`src/rtl/bitstream_pkg.sv`:
```
// Shared types and constants for the stochastic bitstream decoder.
// Holds the output-register FSM encoding and the default window width.
package bitstream_pkg;

    localparam int BS_WINDOW_W = 8;

    typedef enum logic {
        EMPTY = 1'b0,
        FULL  = 1'b1
    } out_state_t;

endpackage

```
`src/rtl/bitstream_decoder_if.sv`:
```
// Sample input and valid/ready result bundle of the bitstream decoder.
// The overrun flag exists only with BITSTREAM_DECODER_OVERRUN_EN.
interface bitstream_decoder_if
    import bitstream_pkg::*;
    #(parameter int WIDTH = BS_WINDOW_W);

    logic           x;
    logic           en;
    logic [WIDTH:0] y;
    logic           y_valid;
    logic           y_ready;
`ifdef BITSTREAM_DECODER_OVERRUN_EN
    logic           overrun;

    modport slave (
        input  x, en, y_ready,
        output y, y_valid, overrun
    );

    modport master (
        output x, en, y_ready,
        input  y, y_valid, overrun
    );
`else
    modport slave (
        input  x, en, y_ready,
        output y, y_valid
    );

    modport master (
        output x, en, y_ready,
        input  y, y_valid
    );
`endif

endinterface

```
`src/rtl/bitstream_decoder_window_counter.sv`:
```
// Counts qualified samples and ones over a 2^WIDTH sample window.
// done/count are combinational so the result lands on the final sample edge.
module window_counter
    import bitstream_pkg::*;
    #(parameter int WIDTH = BS_WINDOW_W) (
    input  logic           clk,
    input  logic           rst,
    input  logic           i_x,
    input  logic           i_en,
    output logic           o_done,
    output logic [WIDTH:0] o_count
);

    logic [WIDTH-1:0] r_sample_cnt;
    logic [WIDTH:0]   r_ones_cnt;
    logic             w_last;
    logic [WIDTH:0]   w_x_ext;

    assign w_last  = (r_sample_cnt == '1);
    assign w_x_ext = {{WIDTH{1'b0}}, i_x};
    assign o_done  = i_en & w_last;
    assign o_count = r_ones_cnt + w_x_ext;

    // Advance the window on qualified samples; restart with no gap on wrap.
    always_ff @(posedge clk or posedge rst) begin
        if (rst) begin
            r_sample_cnt <= '0;
            r_ones_cnt   <= '0;
        end else if (i_en) begin
            r_sample_cnt <= r_sample_cnt + WIDTH'(1);
            if (w_last)
                r_ones_cnt <= '0;
            else
                r_ones_cnt <= r_ones_cnt + w_x_ext;
        end
    end

endmodule

```
`src/rtl/bitstream_decoder.sv`:
```
// Stochastic bitstream to binary decoder with a valid/ready result register.
// Define BITSTREAM_DECODER_OVERRUN_EN to add the sticky overrun flag.
module bitstream_decoder
    import bitstream_pkg::*;
    #(parameter int WIDTH = BS_WINDOW_W) (
    input  logic                clk,
    input  logic                rst,
    bitstream_decoder_if.slave  bus
);

    logic           w_done;
    logic [WIDTH:0] w_count;

    out_state_t     r_state;
    logic [WIDTH:0] r_y;
    logic           r_y_valid;
`ifdef BITSTREAM_DECODER_OVERRUN_EN
    logic           r_overrun;
`endif

    window_counter #(.WIDTH(WIDTH)) u_window (
        .clk     (clk),
        .rst     (rst),
        .i_x     (bus.x),
        .i_en    (bus.en),
        .o_done  (w_done),
        .o_count (w_count)
    );

    // Output register: load on completion, drop new results while blocked.
    always_ff @(posedge clk or posedge rst) begin
        if (rst) begin
            r_state   <= EMPTY;
            r_y       <= '0;
            r_y_valid <= 1'b0;
`ifdef BITSTREAM_DECODER_OVERRUN_EN
            r_overrun <= 1'b0;
`endif
        end else begin
            unique case (r_state)
                EMPTY: begin
                    if (w_done) begin
                        r_y       <= w_count;
                        r_y_valid <= 1'b1;
                        r_state   <= FULL;
                    end
                end
                FULL: begin
                    if (bus.y_ready) begin
                        if (w_done) begin
                            r_y <= w_count;
                        end else begin
                            r_y_valid <= 1'b0;
                            r_state   <= EMPTY;
                        end
                    end else if (w_done) begin
`ifdef BITSTREAM_DECODER_OVERRUN_EN
                        r_overrun <= 1'b1;
`endif
                    end
                end
                default: begin
                    r_state   <= EMPTY;
                    r_y_valid <= 1'b0;
                end
            endcase
        end
    end

    assign bus.y       = r_y;
    assign bus.y_valid = r_y_valid;
`ifdef BITSTREAM_DECODER_OVERRUN_EN
    assign bus.overrun = r_overrun;
`endif

endmodule

```
`src/flat_wrapper.sv`:
```
// flat-port wrapper written by rule: the top's interface ports become plain ports
module bitstream_decoder_flat import bitstream_pkg::*;
#(parameter int WIDTH = BS_WINDOW_W)
  (clk, rst, bus_x, bus_en, bus_y_ready, bus_y, bus_y_valid);
  bitstream_decoder_if #(.WIDTH(WIDTH)) bus_i ();
  input  logic clk;
  input  logic rst;
  input wire logic [$bits(bus_i.x)-1:0] bus_x;
  input wire logic [$bits(bus_i.en)-1:0] bus_en;
  input wire logic [$bits(bus_i.y_ready)-1:0] bus_y_ready;
  output wire logic [$bits(bus_i.y)-1:0] bus_y;
  output wire logic [$bits(bus_i.y_valid)-1:0] bus_y_valid;
  assign bus_i.x = bus_x;
  assign bus_i.en = bus_en;
  assign bus_i.y_ready = bus_y_ready;
  assign bus_y = bus_i.y;
  assign bus_y_valid = bus_i.y_valid;
  bitstream_decoder #(.WIDTH(WIDTH)) u_core (.clk(clk), .rst(rst), .bus(bus_i));
endmodule
```
`config.mk`:
```
export PLATFORM = asap7
export DESIGN_NAME = bitstream_decoder_flat
export DESIGN_NICKNAME = d
export VERILOG_FILES = /design/src/rtl/bitstream_pkg.sv /design/src/rtl/bitstream_decoder_if.sv /design/src/rtl/bitstream_decoder_window_counter.sv /design/src/rtl/bitstream_decoder.sv /design/src/flat_wrapper.sv
export SDC_FILE = /design/constraint.sdc
export NUM_CORES = 1
export LEC_CHECK = 0
export BUFFER_PORTS_ARGS = -buffer_cell BUFx2_ASAP7_75t_R
export CAP_MARGIN = 15
export CORE_ASPECT_RATIO = 1.75
export CORE_MARGIN = 1
export CORE_UTILIZATION = 50
export CORNER = BC
export CTS_CLUSTER_DIAMETER = 50
export DETAILED_ROUTE_END_ITERATION = 12
export PLACE_DENSITY = 0.71
export SLEW_MARGIN = 30
export SYNTH_ARGS = -nofsm -noshare
export SYNTH_HDL_FRONTEND = slang
export SYNTH_SLANG_ARGS = --single-unit
```
`constraint.sdc`:
```
# times in ps, capacitances in fF
create_clock -name clk -period 230 [get_ports clk]
set_input_delay 46 -clock clk [delete_from_list [all_inputs] [get_ports clk]]
set_output_delay 46 -clock clk [all_outputs]
set_load 1 [all_outputs]
```
-- After elaboration in Yosys (flattened, before gate mapping)
Index checks and enable logic that the tools add are counted.
- bitwise gates (word level): 2
- add/sub/neg operators: 2
- mux-type cells: 11
- reductions and logical operators: 1
- eq/ne operators: 4
- operators by type and width (kind ; number):
    $mux W9 ; 3
    $pmux W9 S2 ; 1
    $add A9 B1 Y9 ; 1
    $add A8 B1 Y8 const B ; 1
    $eq A8 B8 Y1 const B ; 1
    $ne A2 B2 Y1 const B ; 3
    $mux W1 ; 5
    $pmux W1 S2 ; 2
    $reduce_and A3 Y1 ; 1
    $and A1 B1 Y1 ; 1
    $not A1 Y1 ; 1
- bits in registers: 28
- output and inout bits: 10
- word-level logic and storage cells: 25

-- Depth between registers and ports, before layout
Gate-level depths: netlist (run 1).
- depth after elaboration: 5
- gate-level depth with buffers: 6

-- Hierarchy
Synthesis (run 1) repeated with hierarchy kept, for this count alone.
- cell total of the unflattened synthesis: 135
- area, all modules: 21.112 µm²
- by module, submodules not included (module ; sequential area each (µm²) ; area an instance (µm²) ; cells each ; instances):
    window_counter ; 6.444 ; 13.968 ; 88 ; 1
    bitstream_decoder ; 4.170 ; 7.144 ; 47 ; 1

-- Worst setup path before layout (run 1)
Ideal clock, no wire load.
- path kind: input to register
- start: input port bus_en
- end: register u_core.u_window.r_sample_cnt[7]
- data arrival time: 175.5 ps
- cell stages on the path: 5
- required time: 215.3 ps
- setup slack: 39.8 ps
- cells stage by stage: BUFx3 INVx2 OR5x1 OR3x1 XOR2x2
- RTL lines (item ; line ; RTL):
    start: declaration ; flat_wrapper.sv:9 ; input wire logic [$bits(bus_i.en)-1:0] bus_en;
    end signal: assignment ; bitstream_decoder_window_counter.sv:30 ; r_sample_cnt <= r_sample_cnt + WIDTH'(1);
    end: declaration ; bitstream_decoder_window_counter.sv:14 ; logic [WIDTH-1:0] r_sample_cnt;

-- Final worst setup path (run 1)
- start: register u_core.u_window.r_sample_cnt[0]
- end: register u_core.r_y[2], in the netlist u_core.bus.y[2]
- word-level cells in the longest chain between the ends: 5
- ends and longest elaborated chain (item ; line ; RTL):
    $eq A8 B8 Y1 (*) ; bitstream_decoder_window_counter.sv:19 ; assign w_last = (r_sample_cnt == '1);
    $and A1 B1 Y1 (*) ; bitstream_decoder_window_counter.sv:21 ; assign o_done = i_en & w_last;
    $mux W9 (*) ; -- ;
    $mux W9 ; -- ;
    $pmux W9 S2 (*) ; -- ;
    end signal: assignment ; bitstream_decoder.sv:43 ; r_y <= w_count;
    end signal: assignment ; bitstream_decoder.sv:51 ; r_y <= w_count;
    end: declaration ; bitstream_decoder.sv:15 ; logic [WIDTH:0] r_y;
Mark *: on every way between the ends. The rest lies on a longest branch, timed or not. The select of a mux whose other input is x is not followed.
A chain may end at the register's enable or synchronous reset.

==> results of run 1 <==
## stage by stage
step	std cells	hold WS [ps]	area, um^2	setup slack [ps]
floorplan	173	39.4	23.6	39.8
global placement	249	40.4	26.2	39.6
detailed placement	249	42.1	26.2	35.1
CTS	252	14.7	26.5	29.2
global route	252	14.3	26.5	23.7
finish	252	15.4	26.5	27.3
## metal layers
layer	global-route usage	wire length [um]	vias to the layer above	part of all wire
M3	0.156	232	55	0.62
M7	0	0	-	0
M2	0.106	109	841	0.29
M4	0.0109	17	15	0.046
M5	0.0240	14	0	0.038
M6	0	0	0	0
M1	-	-	553	-
## worst paths after layout
kind | from | endpoint | cells after the start
max | u_core.u_window.r_sample_cnt[0]$_DFFE_PP0P_ | u_core.bus.y[2]$_DFFE_PP0P_ | 4
min | bus_y_ready | u_core.r_state$_DFF_PP0_ | 2
max reg2reg | u_core.u_window.r_sample_cnt[0]$_DFFE_PP0P_ | u_core.bus.y[2]$_DFFE_PP0P_ | 4
min reg2reg | u_core.bus.y_valid$_DFFE_PP0P_ | u_core.bus.y_valid$_DFFE_PP0P_ | 1
max in group asynchronous | rst | u_core.bus.y[2]$_DFFE_PP0P_ | 3
min in group asynchronous | rst | u_core.u_window.r_sample_cnt[3]$_DFFE_PP0P_ | 2
## synth_stat cells, drive strengths merged (2+ instances only)
| master | n |
|---|---|
| XOR2 | 4 |
| NAND2 | 4 |
| NOR3 | 2 |
| AO31 | 2 |
| OR2 | 3 |
| OA21 | 8 |
| XNOR2 | 7 |
| DFFASRHQN | 28 |
| BUF | 4 |
| AND3 | 3 |
| OR3 | 8 |
| AOI21 | 2 |
| INV | 23 |
| AND4 | 2 |
| AND2 | 7 |
| AO21 | 12 |
| OAI21 | 10 |
| AND5 | 2 |
| NOR2 | 2 |
| OR5 | 2 |
| OR4 | 4 |
## cell families (layout without fill, tap and decap cells)
kind of cell / count (synthesis) / after routing / share of synthesized area
compound gates: 40 / 40 / 0.208
simple gates: 39 / 39 / 0.174
flops: 28 / 28 / 0.474
buf+inv: 27 / 42 / 0.0632
xor+xnor: 11 / 11 / 0.0788
other cells: 1 / 28 / 0.00195
## layout by cell type, fill, tap and decap left out, types with 2 or more instances in the layout
master,n
OAI21x1,10
XOR2x2,4
AND2x2,6
INVx1,22
OA21x2,8
OR3x1,6
DFFASRHQNx1,28
AO31x2,2
AND3x1,3
AOI21x1,2
AND5x1,2
BUFx3,2
XNOR2x2,7
BUFx2,17
OR2x2,3
TIEHIx1,28
NAND2x1,4
NOR2x1,2
AND4x1,2
OR4x1,3
AO21x1,11
NOR3x1,2
## area by class of cell
cell class,count,area (um^2)
clock buffer,3,0.219
fill,243,16.9
inverter,23,1.02
multi-input combinational,90,10.3
sequential,28,10.6
tap,64,1.87
tie,28,1.22
timing repair buffer,16,1.20
## power by group through the flow
stage / registers, mW / logic, mW / clock network, mW
after global placement: 0.288 / 0.201 / 0
final: 0.285 / 0.204 / 0.0696
after CTS: 0.285 / 0.205 / 0.0711
after detailed placement: 0.291 / 0.203 / 0
after floorplan: 0.283 / 0.170 / 0
after global routing: 0.289 / 0.214 / 0.0753
## state kept, by name, indices dropped and copies added (netlist names)
signal and flops:
u_core.r_state 1, u_core.bus.y_valid 1, u_core.bus.y 9, u_core.u_window.r_ones_cnt 9, u_core.u_window.r_sample_cnt 8
## critical path, delay by kind of cell, from the launching register on
| kind | cells | cell delay [ps] |
|---|---|---|
| AO/OA/AOI/OAI | 1 | 8 |
| flip-flops | 1 | 58 |
| AND/OR/NAND/NOR | 3 | 120 |
==> run metrics, run 1 <==
areal power density over the cells=21100 nW/um^2; leakage=12.3 nW; Total GRT Usage=0.0625; drt pass-1 iters=2; CP endpoint kind=register; Worst-Skew Late Latency=38 ps; Slew @ Worst Pin=85.4 ps; Post-synth ARST share=1.00; Clock transition at path regs=32 ps; Sw Ratio=0.347; largest net degree at the start of global routing=16; Mapped Cells=146; synthesized cell area=22.4 um^2; Pwr Total=559 uW; Critical Setup Path Class=reg -> reg; starting density of the core=0.516; Flop pwr share=0.510; Most used DFF post-synth=DFFASRHQNx1; final WL=372 um; Final TNS setup=0 ps; worst-path fanout max=12; post_cts resized=0; Syn. warnings=1; # port buffers=14; die width=7.06 um; share of the synthesized area in the top cell type=0.474; Slowest cell on crit path=DFFASRHQNx1; Critical Path Source Type=register; H-tree depth=1; antenna cells=0; final worst path period share=0.881; share of cells above drive strength 1=0.303; initial drt markers=41; Final Skew=3.60 ps; vias in the first global route=1459; worst min path class=in -> reg; crit-path cells=OR5x2 -> OR4x2 -> AND2x2 -> AOI21x1; CTS tree=done; Final Wtd Congestion=0.508; Finished Core Util=0.610; #FFs+latches synth=28; Post-CTS Setup Inserts=0; clock share of power=0.125; Root Buffer=BUFx2; Relative slew margins=0.733; reg2reg setup slack=27 ps; first-pass GRT wire length=633 um; fin. max-slew vios=0; die height=10.9 um; Synth cell types=37; Syn Area/Cell=0.153 um^2; total number of vias=1464; RSZ-0062 raised after global routing=false; max_cap viols=0; Via-to-Cell Ratio=5.81; core area=43.4 um^2; Internal=365 uW; CTS Hold Bufs=0; Num CTS Buffers=3; Routed Antenna Nets=0; DRC violations left=0; synthesis-to-finish area growth=18.2%; NumNets Final=195; clock sinks=28; Clock Path Buffers=2; Setup-failing EPs final=0; Peak VDD IR=8990 uV; status=finished clean; Final Hold Viols=0; synth top area cells=DFFASRHQNx1 47%, OAI21x1 5.2%, XNOR2x2 5.0%; total global routing overflow=0; row cnt=32; HPWL Detailed=300 um; Combinational Power Share=0.365; minimum clock period=203 ps; NetSw=194 uW; # IOs=15; WP data arrival=227 ps; CP max stage delay=58 ps; required time worst endpoint=254 ps; post-synthesis sequential area ratio=0.474; die footprint=76.6 um^2; Fmax=4930 MHz; WL per Instance=1.48 um; Yosys top cell by area=DFFASRHQNx1
No activity file was read; power rests on OpenSTA's default activity.
==> run 2: changes to the inputs <==
--- a/config.mk
+++ b/config.mk
@@ -5,6 +5,7 @@
 export SDC_FILE = /design/constraint.sdc
 export NUM_CORES = 1
 export LEC_CHECK = 0
+export ABC_AREA = 1
 export BUFFER_PORTS_ARGS = -buffer_cell BUFx2_ASAP7_75t_R
 export CAP_MARGIN = 15
 export CORE_ASPECT_RATIO = 1.75
@@ -13,7 +14,7 @@
 export CORNER = BC
 export CTS_CLUSTER_DIAMETER = 50
 export DETAILED_ROUTE_END_ITERATION = 12
-export PLACE_DENSITY = 0.71
+export PLACE_DENSITY = 0.7
 export SLEW_MARGIN = 30
 export SYNTH_ARGS = -nofsm -noshare
 export SYNTH_HDL_FRONTEND = slang
==> run metrics, run 2 <==
clock sinks=28; most used cell, CP=NAND2x2; synthesis-to-finish area growth=17.7%; Relative slew margins=0.747; Critical Path Source Type=register; final worst path period share=0.810; total global routing overflow=0; list of most frequent post-synthesis cells=30 x INVx1, 28 x DFFASRHQNx1, 23 x NAND2x1, 16 x OAI21x1, 13 x NOR2x1; Worst-Skew Late Latency=38 ps; RSZ-0062 raised after global routing=false; Mapped Cells=156; core area=45.7 um^2; worst-path fanout max=18; #FFs+latches synth=28; synth top area cells=DFFASRHQNx1 45%, NAND2x1 8.6%, OAI21x1 8.0%; Setup-failing EPs final=0; max_cap viols=0; minimum clock period=186 ps; worst path buffer plus inverter count=0; Via-to-Cell Ratio=4.82; critical register-to-register path startpoint=u_core.u_window.r_sample_cnt[1]$_DFFE_PP0P_; row cnt=33; largest delay contributor family on the critical path=simple AND/OR/NAND/NOR gates; Final Hold Viols=0; post-synthesis sequential area ratio=0.454; Critical Setup Path Class=reg -> reg; cell with the most instances after synthesis=INVx1; Synth cell types=27; Yosys top cell by area=DFFASRHQNx1; Filler Cells Inserted=265; final worst slack=43.7 ps; Most used DFF post-synth=DFFASRHQNx1; drt pass-1 iters=2; largest net degree at the start of global routing=29; Fmax=5370 MHz; Final Wtd Congestion=0.516; # IOs=15; WHS=23.2 ps; most common cell after layout, fill and taps aside=INVx1; Pwr Total=593 uW; required time worst endpoint=254 ps; antenna cells=0; min-delay src=bus_y_ready; DRC violations left=0; HPWL Detailed=262 um; die height=11.0 um; # port buffers=14; Final Skew=4.14 ps; fin. max-slew vios=0; synthesized cell area=23.4 um^2; Post-synth ARST share=1.00; CTS Hold Bufs=0; Routed Antenna Nets=0; CP max stage delay=62 ps; H-tree depth=1; Slowest cell on crit path=DFFASRHQNx1; Clock Path Buffers=2; Critical path origin=u_core.u_window.r_sample_cnt[1]$_DFFE_PP0P_; WL per Instance=1.22 um; Num CTS Buffers=3; starting density of the core=0.511; die width=7.17 um; Finished Core Util=0.602; Syn Area/Cell=0.150 um^2; die footprint=79.2 um^2; pre-CTS setup slack=47.0 ps; Post-CTS Setup Inserts=0; total number of vias=1276; final WL=322 um; WP data arrival=210 ps; share of the synthesized area in the top cell type=0.454; CP endpoint kind=register; share of cells above drive strength 1=0.241; initial drt markers=22; post_cts resized=0; NumNets Final=205; crit-path cells=NOR2x2 -> NAND2x2 -> NOR3x2 -> NAND2x2 -> NAND2x1 -> OAI21x1; areal power density over the cells=21600 nW/um^2; Slew @ Worst Pin=81.1 ps; Final TNS setup=0 ps; Syn. warnings=1; CTS tree=done; vias in the first global route=1355; Total GRT Usage=0.0557; status=finished clean; Clock transition at path regs=34 ps; commonest cells after routing, fill and taps aside=30 x INVx1, 28 x DFFASRHQNx1, 28 x TIEHIx1; worst min path class=in -> reg; first-pass GRT wire length=572 um; leakage=12.0 nW; Peak VDD IR=6670 uV; Root Buffer=BUFx2
run 2: cell count changes in the layout (fill, tap and decap cells not counted), moves of 6 or more:
cell	previous run	this run
OAI21x1	10	16
NOR2x1	2	13
AO21x1	11	0
INVx1	22	30
OA21x2	8	1
NAND2x1	4	23
OR3x1	6	0
run 2: final cells by class:
type | instances | area (um^2) | area share
inverters | 32 | 1.49 | 0.0541
well taps | 66 | 1.92 | 0.0700
tie cells | 28 | 1.22 | 0.0445
flip-flops and latches | 28 | 10.6 | 0.386
repair buffers | 15 | 1.11 | 0.0403
clock buffers | 4 | 0.394 | 0.0143
multi-input cells | 92 | 10.7 | 0.391
run 2: power breakdown:
group / internal (mW) / switching (mW)
clock network: 0.0376 / 0.0535
logic: 0.109 / 0.114
registers: 0.214 / 0.0649
run 2: metal layers:
layer,global-route usage,vias to the layer above,routed length [um]
M1,-,526,-
M2,0.103,700,101
M3,0.132,38,194
M4,0.0128,12,15
M5,0.0186,0,10
M6,0,0,0
M7,0,-,0
run 2: per-stage QoR:
step                      cell area (um^2)  cells
after global placement                27.1    261
after CTS                             27.5    265
after floorplan                       24.6    183
final                                 27.5    265
after detailed placement              27.1    261
after global routing                  27.5    265
run 2: logic make-up after synthesis:
logic type	after synthesis	share of synthesized area
compound gates	26	0.135
xor+xnor	11	0.0755
buf+inv	35	0.0842
flops	28	0.454
simple gates	55	0.249
other cells	1	0.00187
run 2: worst register-to-register path: stages (launching register included):
cell	delay, ps
DFFASRHQNx1	62
NOR2x2	14
NAND2x2	15
NOR3x2	15
NAND2x2	39
NAND2x1	20
OAI21x1	8
run 2: path summary, 6_finish.rpt:
path / to / slack, ps / depth (start not counted)
hold / removal: u_core.bus.y_valid$_DFFE_PP0P_ / 23 / 4
max in group asynchronous: u_core.bus.y[8]$_DFFE_PP0P_ / 185 / 3
min in group asynchronous: u_core.u_window.r_sample_cnt[1]$_DFFE_PP0P_ / 26 / 3
hold reg to reg: u_core.bus.y_valid$_DFFE_PP0P_ / 40 / 1
setup reg to reg: u_core.bus.y[0]$_DFFE_PP0P_ / 44 / 6
setup / recovery: u_core.bus.y[0]$_DFFE_PP0P_ / 44 / 6
==> run 3: changes to the inputs <==
--- a/config.mk
+++ b/config.mk
@@ -14,7 +14,7 @@
 export CORNER = BC
 export CTS_CLUSTER_DIAMETER = 50
 export DETAILED_ROUTE_END_ITERATION = 12
-export PLACE_DENSITY = 0.7
+export PLACE_DENSITY = 0.73
 export SLEW_MARGIN = 30
 export SYNTH_ARGS = -nofsm -noshare
 export SYNTH_HDL_FRONTEND = slang
==> constraint.sdc (replaced) <==
# times in ps, capacitances in fF
create_clock -name clk -period 170 [get_ports clk]
set_input_delay 34 -clock clk [delete_from_list [all_inputs] [get_ports clk]]
set_output_delay 34 -clock clk [all_outputs]
set_load 1 [all_outputs]
==> run metrics, run 3 (same netlist as run 2, synthesis figures left out) <==
minimum clock period=163 ps; # IOs=15; die height=11.0 um; initial drt markers=4; pre-CTS setup slack=3.40 ps; Final Skew=3.66 ps; total number of vias=1448; largest net degree at the start of global routing=29; synthesis-to-finish area growth=25.5%; Combinational Power Share=0.441; antenna cells=0; worst-path fanout max=4; Internal=533 uW; NumNets Final=224; RSZ-0062 raised after global routing=false; Setup-failing EPs final=0; vias in the first global route=1475; largest delay contributor family on the critical path=simple AND/OR/NAND/NOR gates; die width=7.17 um; Flop pwr share=0.414; Slowest cell on crit path=DFFASRHQNx1; hold path cells=4; share of cells above drive strength 1=0.312; Routed Antenna Nets=0; worst path buffer plus inverter count=0; Total GRT Usage=0.0602; clock share of power=0.145; Fmax=6130 MHz; fin. max-slew vios=0; status=finished clean; commonest cells after routing, fill and taps aside=30 x INVx1, 28 x DFFASRHQNx1, 28 x TIEHIx1; Peak VDD IR=9070 uV; DRC violations left=0; final worst slack=6.98 ps; WL per Instance=1.30 um; die footprint=79.2 um^2; hold worst-path end=u_core.bus.y_valid$_DFFE_PP0P_; core area=45.7 um^2; Critical Path Source Type=register; NetSw=333 uW; CP max stage delay=57 ps; Final TNS setup=0 ps; reg2reg setup slack=7 ps; Num CTS Buffers=3; H-tree depth=1; worst min path class=in -> reg; first-pass GRT wire length=619 um; Final Wtd Congestion=0.528; required time worst endpoint=197 ps; Slew @ Worst Pin=62.9 ps; final WL=370 um; areal power density over the cells=29500 nW/um^2; Relative slew margins=0.803; CTS Hold Bufs=0; Area after DPL=28.3 um^2; # port buffers=14; Root Buffer=BUFx2; WHS=10.6 ps; clock sinks=28; crit-path cells=OR2x4 -> NOR2x1 -> AND3x4 -> XOR2x2; max_cap viols=0; Clock transition at path regs=34 ps; CTS tree=done; row cnt=33; Worst-Skew Late Latency=38 ps; Critical Setup Path Class=reg -> reg; CP endpoint kind=register; starting density of the core=0.511; leakage=14.1 nW; Clock Path Buffers=2; Pwr Total=866 uW; WP data arrival=190 ps; HPWL Detailed=295 um; Via-to-Cell Ratio=5.10; FF-to-FF End=u_core.u_window.r_sample_cnt[6]$_DFFE_PP0P_; final worst path period share=0.959; most common cell after layout, fill and taps aside=INVx1; Final Hold Viols=0; total global routing overflow=0; drt pass-1 iters=2; worst r2r path cells=4; Design Area, Final=29.3 um^2; min-delay src=bus_y_ready; critical register-to-register path startpoint=u_core.u_window.r_sample_cnt[2]$_DFFE_PP0P_; Sw Ratio=0.385
run 3: cell count changes in the layout (fill, tap and decap cells not counted):
cell / previous run / this run
BUFx3: 1 / 19
AND3x1: 1 / 0
AND3x4: 0 / 1
NAND2x2: 5 / 6
run 3: how the worst max path moves through the flow:
stage,from,end,slack (ps),cells past startpoint
after floorplan,u_core.u_window.r_sample_cnt[1]$_DFFE_PP0P_,u_core.bus.y[8]$_DFFE_PP0P_,4,7
after global placement,u_core.u_window.r_sample_cnt[2]$_DFFE_PP0P_,u_core.u_window.r_sample_cnt[6]$_DFFE_PP0P_,7,4
after detailed placement,u_core.u_window.r_sample_cnt[0]$_DFFE_PP0P_,u_core.bus.y[1]$_DFFE_PP0P_,3,6
after CTS,u_core.u_window.r_sample_cnt[0]$_DFFE_PP0P_,u_core.bus.y[1]$_DFFE_PP0P_,0.2,6
after global routing,u_core.u_window.r_sample_cnt[2]$_DFFE_PP0P_,u_core.u_window.r_sample_cnt[6]$_DFFE_PP0P_,3,4
final,u_core.u_window.r_sample_cnt[2]$_DFFE_PP0P_,u_core.u_window.r_sample_cnt[6]$_DFFE_PP0P_,7,4
run 3: what timing repair did:
action / CTS / global route
cloned: 0 / 1
setup endpoints to repair: 6 / 10
resized for setup: 1 / 2
setup buffers: 1 / 3
pin swaps: 1 / 1
run 3: layout make-up:
class | instances | area (um^2)
timing repair buffer | 33 | 2.68
tie | 28 | 1.22
inverter | 32 | 1.49
fill | 241 | 16.4
tap | 66 | 1.92
multi-input combinational | 93 | 11.0
clock buffer | 4 | 0.394
sequential | 28 | 10.6
run 3: stage by stage:
stage / utilization / instances
global route: 0.642 / 284
detailed placement: 0.620 / 275
global placement: 0.620 / 275
floorplan: - / 183
CTS: 0.631 / 280
finish: 0.642 / 284
run 3: worst register-to-register path, delay by kind of cell, from the launching register on:
family / cells / stage delay (ps)
xor gates and xnor gates: 1 / 25
DFF: 1 / 57
and+or+nand+nor: 3 / 69
run 3: layer usage:
layer,routed length [um],vias to the layer above,share of wire,global-route usage
M1,-,565,-,-
M2,113,820,0.31,0.106
M3,226,48,0.61,0.147
M4,17,15,0.046,0.0112
M5,12,0,0.032,0.0223
M6,0,0,0,0
M7,0,-,0,0
run 3: power by group through the flow:
stage               Sequential [mW]  Combinational (mW)  Clock (mW)
floorplan                     0.370               0.289           0
global placement              0.364               0.362           0
detailed placement            0.367               0.371           0
CTS                           0.360               0.372       0.127
global route                  0.363               0.399       0.133
finish                        0.359               0.382       0.125
